--- src/rtl/seq_addsub_pkg.sv ---
// seq_addsub_pkg: shared state encoding and sizing helpers for the sequential add/sub engine
package seq_addsub_pkg;
  typedef enum logic [1:0] {IDLE, CALC, DONE} state_t;
  function automatic int nchunk(input int width, input int chunk);
    return width / chunk;
  endfunction
  function automatic int idx_w(input int n);
    return (n > 1) ? $clog2(n) : 1;
  endfunction
endpackage

--- src/rtl/chunk_adder.sv ---
// chunk_adder: combinational ripple-carry slice exposing the carry into its top bit
module chunk_adder #(
  parameter int CHUNK = 4
) (
  input  logic [CHUNK-1:0] a,
  input  logic [CHUNK-1:0] b,
  input  logic             cin,
  output logic [CHUNK-1:0] sum,
  output logic             cout,
  output logic             c_msb_in
);
  logic [CHUNK:0] c;
  // ripple the carry bit by bit through the slice
  always_comb begin
    c = '0;
    sum = '0;
    c[0] = cin;
    for (int i = 0; i < CHUNK; i++) begin
      sum[i] = a[i] ^ b[i] ^ c[i];
      c[i+1] = (a[i] & b[i]) | (c[i] & (a[i] ^ b[i]));
    end
  end
  assign cout = c[CHUNK];
  assign c_msb_in = c[CHUNK-1];
endmodule

--- src/rtl/seq_addsub_responder.sv ---
// seq_addsub_responder: multi-cycle chunked add/subtract engine behind valid/ready request and response ports
module seq_addsub_responder
  import seq_addsub_pkg::*;
#(
  parameter int WIDTH = 32,
  parameter int CHUNK = 4
) (
  input  logic             clk,
  input  logic             rst,
  input  logic             req_valid,
  output logic             req_ready,
  input  logic [WIDTH-1:0] req_a,
  input  logic [WIDTH-1:0] req_b,
  input  logic             req_cin,
  input  logic             req_sub,
  output logic             rsp_valid,
  input  logic             rsp_ready,
  output logic [WIDTH-1:0] rsp_sum,
  output logic             rsp_cout,
  output logic             rsp_ovf
);
  localparam int NCHUNK = nchunk(WIDTH, CHUNK);
  localparam int IW = idx_w(NCHUNK);
  state_t state;
  logic [IW-1:0] idx;
  logic [WIDTH-1:0] a_r, b_r;
  logic carry_r;
  logic [CHUNK-1:0] s;
  logic co, cm;
  // operands shift right each CALC cycle so chunk idx always sits in the low bits
  chunk_adder #(.CHUNK(CHUNK)) u_add (
    .a(a_r[CHUNK-1:0]),
    .b(b_r[CHUNK-1:0]),
    .cin(carry_r),
    .sum(s),
    .cout(co),
    .c_msb_in(cm)
  );
  assign req_ready = state == IDLE;
  assign rsp_valid = state == DONE;
  // control FSM with operand, carry and result registers; result fills from the top as chunks arrive
  always_ff @(posedge clk) begin
    if (rst) begin
      state <= IDLE;
      idx <= '0;
      a_r <= '0;
      b_r <= '0;
      carry_r <= 1'b0;
      rsp_sum <= '0;
      rsp_cout <= 1'b0;
      rsp_ovf <= 1'b0;
    end else begin
      case (state)
        IDLE: if (req_valid) begin
          a_r <= req_a;
          b_r <= req_sub ? ~req_b : req_b;
          carry_r <= req_sub | req_cin;
          idx <= '0;
          rsp_sum <= '0;
          rsp_cout <= 1'b0;
          rsp_ovf <= 1'b0;
          state <= CALC;
        end
        CALC: begin
          a_r <= a_r >> CHUNK;
          b_r <= b_r >> CHUNK;
          carry_r <= co;
          rsp_sum <= {s, rsp_sum[WIDTH-1:CHUNK]};
          idx <= idx + 1'b1;
          if (idx == IW'(NCHUNK - 1)) begin
            rsp_cout <= co;
            rsp_ovf <= cm ^ co;
            state <= DONE;
          end
        end
        DONE: if (rsp_ready) state <= IDLE;
        default: state <= IDLE;
      endcase
    end
  end
endmodule

--- config.mk ---
export PLATFORM = ihp-sg13g2
export DESIGN_NAME = seq_addsub_responder
export DESIGN_NICKNAME = d
export VERILOG_FILES = /design/src/rtl/seq_addsub_pkg.sv /design/src/rtl/chunk_adder.sv /design/src/rtl/seq_addsub_responder.sv
export SDC_FILE = /design/constraint.sdc
export NUM_CORES = 1
export LEC_CHECK = 0
export BUFFER_PORTS_ARGS = -buffer_cell sg13g2_buf_1
export CAP_MARGIN = 5
export CORE_UTILIZATION = 55
export CTS_BUF_LIST = sg13g2_buf_8
export DETAILED_ROUTE_END_ITERATION = 10
export PLACE_DENSITY = 0.83
export SYNTH_ARGS = -nofsm -noshare
export SYNTH_HDL_FRONTEND = slang
export SYNTH_SLANG_ARGS = --single-unit
--- constraint.sdc ---
create_clock -name clk -period 0.98 [get_ports clk]
set_input_delay 0.098 -clock clk [delete_from_list [all_inputs] [get_ports clk]]
set_output_delay 0.098 -clock clk [all_outputs]
set_load 0.005 [all_outputs]
### Word-level counts from Yosys, hierarchy flattened

Index checks and enable logic that the tools add are counted.

* muxes and demuxes: 20
* reductions and logical operators: 5
* bitwise logic cells: 23
* div/mod/pow operators: 0
* add/subtract/negate cells: 1
* order comparisons: 0
* equality and inequality tests: 6
* multipliers: 0
* shift operators: 0

Operators by type and width (count)
* $pmux 32 s2: 3
* $mux 32: 4
* $not 32->32: 1
* $xor 1x1->1: 9
* $and 1x1->1: 8
* $mux 2: 3
* $pmux 1 s2: 3
* $pmux 2 s3: 1
* $pmux 3 s2: 1
* $reduce_and 3->1: 2
* $or 1x1->1: 5
* $mux 1: 4
* $ne 2x2->1 const B: 2
* $add 3x1->3 const B: 1
* $eq 3x3->1 const B: 1
* $mux 3: 1
* $eq 2x1->1 const B: 1
* $eq 2x2->1 const B: 1
* $logic_not 2->1: 1
* $ne 2x1->1 const B: 1
* $reduce_and 2->1: 1
* $reduce_bool 2->1: 1

* input port bits: 70
* memory bits (writable): 0
* output and inout port bits: 36
* bits in registers: 104
* bits in latches: 0
* bits in read-only memories: 0
* memories: 0

### Longest topological paths before layout

Gate-level depths: netlist of the first run.

* depth after elaboration: 12
* mapped depth: 7

### Cells and area by module

From an unflattened synthesis of the first run, not the netlist that was laid out.

* cells, all modules: 547
* area, all modules: 9534.0 µm²

By module, submodules not included
* seq_addsub_responder: sequential area each 5094.8 µm², times used 1, area an instance 9243.7 µm², cells an instance 520
* chunk_adder: sequential area each 0.0 µm², times used 1, area an instance 290.3 µm², cells an instance 27

### Least setup slack after synthesis of the first run

OpenSTA, ideal clock, no wires.

* path kind: register to register
* from: register state[1]
* to: register a_r[2]
* arrival: 0.777 ns
* period minus slack after synthesis: 0.903 ns
* path buffers: 2
* stages on the path, launching flop included: 7
* path slack: 0.077 ns
* cells stage by stage: dfrbpq_1 nand2b_2 buf_8 buf_4 mux2_1 nor2_1 nor3_1

* longest elaborated chain between the ends: 3
* elaborated cells on any way between the ends: 6
* classes of those cells: eq/ne (2); mux (1); reduce/logical (3)

Ends and longest elaborated chain
* from (decl): line seq_addsub_responder.sv:24 `state_t state;`
* from (signal assigned): line seq_addsub_responder.sv:44 `state <= IDLE;`
* from (signal assigned): line seq_addsub_responder.sv:62 `state <= CALC;`
* from (signal assigned): line seq_addsub_responder.sv:73 `state <= DONE;`
* $eq 2x1->1 / $logic_not 2->1 (equally long branches): line seq_addsub_responder.sv:53 `case (state)`
* $reduce_bool 2->1 (no line) / $ne 2x2->1 (equally long branches)
* $reduce_and 2->1 (no line)
* to (signal assigned): line seq_addsub_responder.sv:55 `a_r <= req_a;`
* to (signal assigned): line seq_addsub_responder.sv:65 `a_r <= a_r >> CHUNK;`
* to (decl): line seq_addsub_responder.sv:26 `logic [WIDTH-1:0] a_r, b_r;`

Parallel ways exist; a longest one is shown, timed or not.
A chain may end at the register's enable or synchronous reset.

### Worst setup path after layout of the first run

* from: register state[1]
* to: register a_r[10]

Same word-level chain as after synthesis.

==> results.yml, run 1 <==
outcome:
  status: "finished, violations left"
  violations: "max-fanout violations, negative setup slack"
power_and_ir_drop:
  finalPower_uw: 9651
  peakVddDrop_mv: 9.159
  p_per_area_nw_per_um2: 771.7
  p_leak_uw: 0.3634
sta:
  fin_crit_sh_pct: 103.8
  skew_ns: 0.007829
  hold_violations: 0
  slew-limit-headroom_pct: 92.91
  rsz0062_at_grt: "yes"
  setup-tns-final_ns: -0.06831
  drv_fanout: 1
  setup_viol: 4
  slew_violations: 0
  layout_setup_ws_ns: -0.03743
  max_freq_mhz: 982.9
  tightest_slew_ns: 0.1777
  post-route-min-period_ns: 1.017
worst_setup_path:
  crit_type: "flop to flop"
  r2r_start: "state[1]"
  timing.rr.end: "a_r[10]"
  cp_slowest_cell: "dfrbpq_1"
  cpPeakStageDelay_ns: 0.20
  cp-start-kind: "flop"
  cp.arrival_ns: 1.11
  endpoint_kind: "flop"
  rrSetupSlack_ns: -0.04
  crit_path_max_fanout: 7
  crit_path_cell_trace: "nand2b_2 -> buf_8 -> buf_1 -> mux2_1 -> nor2_1 -> nor3_1"
  required_ns: 1.07
  r2r_cells: 6
cells_and_area:
  drive_gt1_share_pct: 11.64
  fin_nets: 906
  stdcell_count: 842
  final_common_cell: "buf_1"
  design_area_um2: 12510
  diodes: 0
  final_cell_mix: "buf_1 (161), tiehi (104), nor2_1 (99), dfrbpq_1 (99), a22oi_1 (64)"
  areaGrowthSynthToFinish_pct: 28.15
die:
  fp.dieW_um: 168.2
  initial_core_util_pct: 57.32
  die_y_um: 168.2
  tap_cells: 0
  die_area_um2: 28290
  coreArea_um2: 17030
  io_pins: 106
  rows: 34
yosys:
  post_synth_inst_count: 552
  synth_seq_cells: 104
  yosysUniqueCellTypes: 29
  synth_warnings: 1
  ys_seq_area_share_pct: 52.22
  netlist_area_um2: 9760
  avgSynthCellArea_um2: 17.68
detailed_routing:
  wl_per_cell_um: 23.11
  viasPerCell: 5.551
  vias: 4674
  dr.pass1.iters: 4
  drtAntennaViolNets: 0
  drc_errors: 0
  drt_iter0_drc: 255
  drt-total-wl_um: 19460
placed_design:
  io_buffers: 105
  postPlaceCellArea_um2: 11570
  dp_hpwl_um: 15260
  pre_cts_ws_ns: -0.05459
  dp_cells: 802
  place.gp.congestion: 0.4914
worst_hold_path:
  min_to: "a_r[30]"
  hold_path_depth: 3
  hold_class: "primary input to flop"
  worstHoldStart: "req_a[30]"
clock_tree:
  cts_buffers: 17
  clk_latency_ns: 0.23
  cts_max_level: 4
  clkSinkCount: 104
  cts_tree: "done"
  clk_pin_slew_ns: 0.04
  clock_path_buffers: 2
  root_buffer: "buf_8"
global_route:
  antenna_found_initial: 0
  grt_pass1_vias: 4714
  grt_max_degree: 17
  grt_overflow: 0
  grt_use_total_pct: 9.175
  grt_pass1_wl_um: 30110
run:
  max_cap_viol_count: 0
[routing by layer]
| layer | wire (um) | track usage [%] | part of all wire, % | vias to the layer above |
|---|---|---|---|---|
| Metal1 | - | - | - | 2462 |
| Metal2 | 11100 | 24.83 | 57 | 2097 |
| Metal3 | 7740 | 13.23 | 40 | 115 |
| Metal4 | 617 | 0 | 3.2 | 0 |
| Metal5 | 0 | 0 | 0 | - |
[sequential cells by signal (all words and copies together), names as in the netlist]
register,count
a_r,32
b_r,32
carry_r,1
idx,3
rsp_cout,1
rsp_ovf,1
rsp_sum,32
state,2
[cell usage after synthesis]
cell type	instances	area (um2)
dfrbpq_1	104	5095
buf_1	11	79.83
nand4_1	2	21.77
nand2b_2	1	14.52
nand2b_1	1	9.072
nor2_1	106	769.3
buf_8	13	306.6
a21o_1	2	25.40
o21ai_1	11	99.79
xor2_1	33	479.0
and2_1	3	27.22
buf_4	11	159.7
tiehi	1	7.258
a21oi_1	39	353.8
nand2_1	33	239.5
or3_2	2	29.03
a22oi_1	64	694.3
or2_2	1	10.89
buf_2	17	154.2
nand3_1	12	108.9
xnor2_1	5	72.58
inv_1	6	32.66
or2_1	1	9.072
a21oi_2	2	29.03
nor3_1	38	344.7
or3_1	1	12.70
nand3b_1	1	12.70
nor3_2	2	32.66
mux2_1	29	526.2
[worst max path at each step]
stage | to | slack, ns | cells past startpoint | from
2_1_floorplan | a_r[2] | 0.08 | 6 | state[1]
3_3_place_gp | a_r[15] | 0.01 | 5 | state[0]
3_5_place_dp | a_r[29] | -0.05 | 5 | state[0]
4_1_cts | a_r[19] | -0.01 | 6 | state[1]
5_1_grt | a_r[10] | -0.1 | 6 | state[1]
6_report | a_r[10] | -0.04 | 6 | state[1]
[power by group]
part | switching [uW] | internal (uW)
Combinational | 588 | 593
Clock | 1040 | 1290
Sequential | 107 | 6030
Total | 1740 | 7920
[stage by stage]
step | hold slack, ns | utilization (%)
final | 0.04779 | 73.45
after global placement | 0.2771 | 67.97
after CTS | 0.02919 | 70.66
after floorplan | 0.2123 | -
after global routing | 0.05010 | 73.45
after detailed placement | 0.2817 | 67.97
[cell families after synthesis]
family          after synthesis  synth area share (%)
flops                       104                 52.22
buf+inv                      58                 7.513
mux                          29                 5.393
other cells                   1               0.07438
simple gates                204                 16.83
compound gates              118                 12.32
xor+xnor                     38                 5.653
[area by class of cell]
cell class / count / area (um2)
fill: 763 / 4520
sequential: 104 / 5104
clock inverter: 8 / 43.55
clock buffer: 17 / 401.0
multi-input combinational: 389 / 3995
tie: 104 / 754.8
timing repair buffer: 214 / 2174
inverter: 6 / 34.47
[worst max-delay path, delay by kind of cell (launching register included)]
| kind | cells | cell delay, ns |
|---|---|---|
| and+or+nand+nor | 3 | 0.33 |
| DFF | 1 | 0.20 |
| buffers and inverters | 2 | 0.20 |
| muxes | 1 | 0.14 |
[timing repair]
item                       in CTS  in global routing
setup endpoints to repair      49                 89
hold buffers                    0                  0
gates cloned                    0                  0
setup buffers                   0                 15
pin swaps                       3                 49
gates resized for setup         6                 53
No activity file was read; power rests on OpenSTA's default activity.
==> run 2, diff against run 1 <==
--- a/config.mk
+++ b/config.mk
@@ -6,11 +6,11 @@
 export NUM_CORES = 1
 export LEC_CHECK = 0
 export BUFFER_PORTS_ARGS = -buffer_cell sg13g2_buf_1
-export CAP_MARGIN = 5
-export CORE_UTILIZATION = 55
+export CAP_MARGIN = 25
+export CORE_UTILIZATION = 30
 export CTS_BUF_LIST = sg13g2_buf_8
 export DETAILED_ROUTE_END_ITERATION = 10
-export PLACE_DENSITY = 0.83
+export PLACE_DENSITY = 0.51
 export SYNTH_ARGS = -nofsm -noshare
 export SYNTH_HDL_FRONTEND = slang
 export SYNTH_SLANG_ARGS = --single-unit
==> results.yml, run 2 (synthesis results as in run 1) <==
outcome:
  status: "finished, violations left"
  violations: "max-fanout violations"
detailed_routing:
  drc_errors: 0
  drt-total-wl_um: 20870
  wl_per_cell_um: 24.70
  drt_iter0_drc: 231
  viasPerCell: 5.336
  vias: 4509
  metal2Wirelength_um: 11360
  drtAntennaViolNets: 0
  wl_metal3_um: 9188
  wl_metal4_um: 319
  dr.pass1.iters: 4
worst_setup_path:
  cp_slowest_cell: "dfrbpq_2"
  crit_path_max_fanout: 8
  timing.rr.end: "rsp_sum[9]"
  rrSetupSlack_ns: 0.01
  critPathMostFrequentCell: "buf_4"
  path_buf_inv: 2
  crit_family: "buffers and inverters"
  crit_path_cell_trace: "o21ai_1 -> buf_4 -> buf_4 -> a22oi_1 -> nor2_1"
  cpPeakStageDelay_ns: 0.22
  cp-start-kind: "flop"
  cp_num_cells: 5
  r2r_start: "state[0]"
  crit_start: "state[0]"
  crit_type: "flop to flop"
  cp.arrival_ns: 1.08
  endpoint_kind: "flop"
  crit_end: "rsp_sum[9]"
  required_ns: 1.09
  r2r_cells: 5
sta:
  drv_fanout: 1
  rsz0062_at_grt: "yes"
  slew-limit-headroom_pct: 92.54
  setup_viol: 0
  post-route-min-period_ns: 0.9684
  max_freq_mhz: 1033
  slew_violations: 0
  hold_violations: 0
  tightest_slew_ns: 0.1870
  fin_crit_sh_pct: 98.82
  skew_ns: 0.005059
  setup-tns-final_ns: 0
  layout_setup_ws_ns: 0.01159
power_and_ir_drop:
  p_clk_share_pct: 24.5
  p_per_area_nw_per_um2: 770.9
  switching_power_uw: 1776
  p_leak_uw: 1.272
  peakVddDrop_mv: 17.41
  pwr-share-seq_pct: 63.3
  internal_power_uw: 7921
  power_frac_comb_pct: 12.2
  switching_share_pct: 18.31
cells_and_area:
  multi_input_area_um2: 4044
  reg_top3: "a_r x32, b_r x32, rsp_sum x32"
  final_common_cell: "buf_1"
  drive_gt1_share_pct: 13.37
  post-route-util_pct: 39.34
  final-seq-area_um2: 5113
  final_cell_mix: "buf_1 (164), tiehi (104), dfrbpq_1 (94)"
  diodes: 0
  design_area_um2: 12580
  fin_nets: 909
  areaGrowthSynthToFinish_pct: 28.91
  fill_cells: 2042
placed_design:
  pre_cts_ws_ns: -0.08262
  dp_hpwl_um: 16480
  io_buffers: 105
  place.gp.congestion: 0.4881
  postPlaceCellArea_um2: 11600
die:
  coreArea_um2: 31980
  rows: 47
  io_pins: 106
  fp.dieW_um: 215.4
  initial_core_util_pct: 30.52
  die_y_um: 215.4
  die_area_um2: 46380
  tap_cells: 0
global_route:
  antenna_found_initial: 0
  grt_use_total_pct: 6.107
  grt_pass1_wl_um: 32120
  grt_util_metal3_pct: 9.689
  grt_pass1_vias: 4768
  metal2_usage_pct: 15.29
  grt_max_degree: 17
  top_usage_layer: "Metal2"
  grt_util_metal4_pct: 0
  grt_overflow: 0
clock_tree:
  clk_latency_ns: 0.24
  cts_hold_buf: 0
  cts_tree: "done"
  clk_pin_slew_ns: 0.04
  root_buffer: "buf_8"
  clkSinkCount: 104
  clock_path_buffers: 2
  cts_max_level: 4
  cts_buffers: 17
run:
  max_cap_viol_count: 0
worst_hold_path:
  hold_class: "primary input to flop"
run 2: cell count changes in the layout (fill, tap and decap cells not counted), moves of 5 or more:
cell,before,now
buf_2,19,14
buf_4,11,17
dfrbpq_1,99,94
dfrbpq_2,5,10
nor2_1,99,92
nor2_2,7,14
run 2: layout make-up:
class,count,share of cell area [%]
clock inverters,8,0.3461
inverters,6,0.2596
repair buffers,217,17.42
multi-input cells,389,32.15
flip-flops and latches,104,40.64
clock buffers,17,3.187
tie cells,104,5.999
run 2: power groups by stage:
| stage | sequential, uW | combinational (uW) | clock, uW |
|---|---|---|---|
| after floorplan | 6140 | 756 | 0 |
| after global placement | 6180 | 1030 | 0 |
| after detailed placement | 6190 | 1050 | 0 |
| after CTS | 6130 | 1060 | 2470 |
| after global routing | 6150 | 1310 | 2650 |
| final | 6140 | 1180 | 2380 |
run 2: routing by layer:
metal	part of all wire [%]	up-vias
Metal2	54	1993
Metal5	0	-
Metal3	44	49
Metal4	1.5	0
Metal1	-	2467
run 2: per-stage QoR:
step / power (uW) / instances / hold WS, ns
CTS: 9655 / 829 / 0.01689
finish: 9698 / 845 / 0.03681
global placement: 7218 / 802 / 0.2770
floorplan: 6898 / 655 / 0.2123
global route: 10110 / 845 / 0.005812
detailed placement: 7237 / 802 / 0.2797
run 2: what timing repair did:
| action | in CTS | in global routing |
|---|---|---|
| endpoints found under the hold margin | 0 | 0 |
| resized for setup | 5 | 60 |
| pin swaps | 2 | 55 |
| endpoints found under the setup margin | 47 | 95 |
| setup buffers | 2 | 16 |
run 2: worst min-delay path: stages:
cell and delay [ns]:
buf_1 0.05, a22oi_1 0.06, nor2_1 0.03
run 2: worst min path at each step:
stage | start | end | slack (ns) | depth (start not counted)
3_5_place_dp | req_a[31] | a_r[31] | 0.28 | 3
2_1_floorplan | req_a[28] | a_r[28] | 0.21 | 2
6_report | req_a[29] | a_r[29] | 0.04 | 3
4_1_cts | req_a[28] | a_r[28] | 0.02 | 3
3_3_place_gp | req_a[30] | a_r[30] | 0.28 | 3
5_1_grt | req_a[31] | a_r[31] | 0.006 | 3
==> run 3, diff against run 2 <==
--- a/config.mk
+++ b/config.mk
@@ -7,10 +7,11 @@
 export LEC_CHECK = 0
 export BUFFER_PORTS_ARGS = -buffer_cell sg13g2_buf_1
 export CAP_MARGIN = 25
-export CORE_UTILIZATION = 30
+export CORE_UTILIZATION = 45
 export CTS_BUF_LIST = sg13g2_buf_8
 export DETAILED_ROUTE_END_ITERATION = 10
-export PLACE_DENSITY = 0.51
+export PLACE_DENSITY = 0.71
 export SYNTH_ARGS = -nofsm -noshare
 export SYNTH_HDL_FRONTEND = slang
+export SYNTH_HIERARCHICAL = 1
 export SYNTH_SLANG_ARGS = --single-unit
==> results.yml, run 3 <==
sta:
  fin_crit_sh_pct: 121.4
  skew_ns: 0.01045
  setup_viol: 89
  post-route-min-period_ns: 1.190
  tightest_slew_ns: 0.2289
  slew-limit-headroom_pct: 90.87
  drv_fanout: 1
  rsz0062_at_grt: "yes"
  layout_setup_ws_ns: -0.2096
  max_freq_mhz: 840.6
  slew_violations: 0
  hold_violations: 0
clock_tree:
  cts_max_level: 4
  clkSinkCount: 104
  cts_buffers: 17
  cts_hold_buf: 0
  clk_pin_slew_ns: 0.03
  root_buffer: "buf_8"
  cts_tree: "done"
  clock_path_buffers: 2
  clk_latency_ns: 0.24
power_and_ir_drop:
  internal_power_uw: 7956
  p_per_area_nw_per_um2: 727.0
  switching_power_uw: 1737
  peakVddDrop_mv: 8.322
  p_leak_uw: 0.5729
  pwr-share-seq_pct: 63.2
  switching_share_pct: 17.92
  power_frac_comb_pct: 12.7
  p_clk_share_pct: 24.1
  finalPower_uw: 9694
placed_design:
  place.gp.congestion: 0.5518
  pre_cts_ws_ns: -0.1959
  postPlaceCellArea_um2: 11440
  dp_hpwl_um: 15520
  io_buffers: 105
yosys:
  ys.flop_type: "dfrbpq_1"
  synth_warnings: 4
  synth_seq_cells: 104
  ys_seq_area_share_pct: 53.44
  synth_top_cell_area_share_pct: 53.44
  synth_common_cells: "dfrbpq_1 (104), a22oi_1 (66), inv_1 (60)"
  post_synth_inst_count: 547
  avgSynthCellArea_um2: 17.43
  yosysUniqueCellTypes: 27
  netlist_area_um2: 9536
  synth_area_leaders: "dfrbpq_1 (53%), a22oi_1 (7.5%), xor2_1 (5.3%)"
  synth_most_common_cell: "dfrbpq_1"
  synth_area_leader_cell: "dfrbpq_1"
die:
  rows: 38
  coreArea_um2: 20820
  initial_core_util_pct: 45.80
  fp.dieW_um: 180.6
  die_area_um2: 32610
  die_y_um: 180.6
  io_pins: 106
  tap_cells: 0
cells_and_area:
  design_area_um2: 13330
  reg_top3: "a_r x32, b_r x32, rsp_sum x32"
  post-route-util_pct: 64.04
  areaGrowthSynthToFinish_pct: 39.82
  final_common_cell: "buf_1"
  final_cell_mix: "buf_1 (155), tiehi (104), dfrbpq_1 (99)"
  drive_gt1_share_pct: 19.03
  fin_nets: 931
  diodes: 0
detailed_routing:
  dr.pass1.iters: 4
  vias: 4831
  viasPerCell: 5.572
  wl_per_cell_um: 24.34
  drt_iter0_drc: 234
  wl_metal4_um: 585
  metal2Wirelength_um: 11970
  drt-total-wl_um: 21100
  drtAntennaViolNets: 0
  drc_errors: 0
  wl_metal3_um: 8545
worst_setup_path:
  crit_start: "carry_r"
  crit_type: "flop to flop"
  cp.arrival_ns: 1.31
  crit_path_max_fanout: 3
  endpoint_kind: "flop"
  r2r_start: "carry_r"
  cp-start-kind: "flop"
  required_ns: 1.10
global_route:
  antenna_found_initial: 0
  grt_use_total_pct: 8.316
  grt_pass1_wl_um: 31730
  grt_overflow: 0
  grt_max_degree: 17
  grt_pass1_vias: 4891
outcome:
  status: "finished, violations left"
  violations: "max-fanout violations, negative setup slack"
run:
  max_cap_viol_count: 0
worst_hold_path:
  hold_class: "primary input to flop"
  worstHoldStart: "req_a[3]"
==> run 3: changes by cell type after synthesis, sizes merged, moves of 4 or more <==
cell / before / now
nor2b: 0 / 6
nor2: 106 / 42
nand2: 33 / 39
o21ai: 11 / 39
inv: 6 / 61
mux2: 29 / 0
a21oi: 41 / 45
a221oi: 0 / 28
nor3: 40 / 4
nand3: 12 / 6
nand2b: 2 / 9
==> run 3: stage by stage <==
| stage | std cells | setup TNS [ns] | hold WS (ns) |
|---|---|---|---|
| finish | 867 | -5.159 | 0.05296 |
| floorplan | 650 | -0.2018 | 0.2073 |
| CTS | 853 | -0.3827 | 0.03181 |
| global placement | 806 | -1.439 | 0.2737 |
| global route | 867 | -9.169 | 0.03687 |
| detailed placement | 806 | -4.444 | 0.2762 |
==> run 3: per-layer routing <==
layer | GRT usage (%) | part of all wire (%)
Metal2 | 22.20 | 57
Metal3 | 12.23 | 40
Metal4 | 0 | 2.8
Metal5 | 0 | 0
==> run 3: repair_timing <==
| item | 4_1_cts | 5_1_grt |
|---|---|---|
| setup buffers | 23 | 17 |
| pin swaps | 34 | 49 |
| endpoints found under the setup margin | 94 | 104 |
| resized for setup | 48 | 107 |
==> run 3: final cells by class <==
cell class / instances / area, um2
tie cells: 104 / 754.8
inverters: 61 / 337.5
repair buffers: 241 / 3026
multi-input cells: 332 / 3667
clock buffers: 17 / 401.0
flip-flops and latches: 104 / 5104
clock inverters: 8 / 43.55
fillers: 1012 / 7488
==> run 3: power groups by stage <==
stage	registers, uW	clock network (uW)	logic (uW)
3_3_place_gp	6160	0	832
6_report	6130	2340	1230
5_1_grt	6140	2540	1340
2_1_floorplan	6140	0	594
4_1_cts	6120	2390	978
3_5_place_dp	6170	0	858
==> run 3: worst max-delay path, cell delays in order, from the launching register on <==
cell	delay, ns
dfrbpq_2	0.19
o21ai_1	0.14
buf_2	0.12
a21oi_2	0.09
nor4_2	0.18
nor3_2	0.08
nand2b_1	0.11
a21oi_2	0.09
nor3_2	0.06
==> run 3: path summary, 6_finish.rpt <==
kind,to,slack (ns),cells past startpoint
hold / removal,a_r[3],0.05,3
setup / recovery,carry_r,-0.21,8
hold reg to reg,b_r[17],0.30,2
setup reg to reg,carry_r,-0.21,8
==> run 3: kinds of logic (layout without fill, tap and decap cells) <==
family,after synthesis,count (layout),share of synthesized area (%)
other,1,104,0.07612
buffers and inverters,110,327,10.79
xor gates and xnor gates,41,41,6.242
AOI/OAI and AO/OA,178,178,19.77
and+or+nand+nor,113,113,9.687
DFF,104,104,53.44
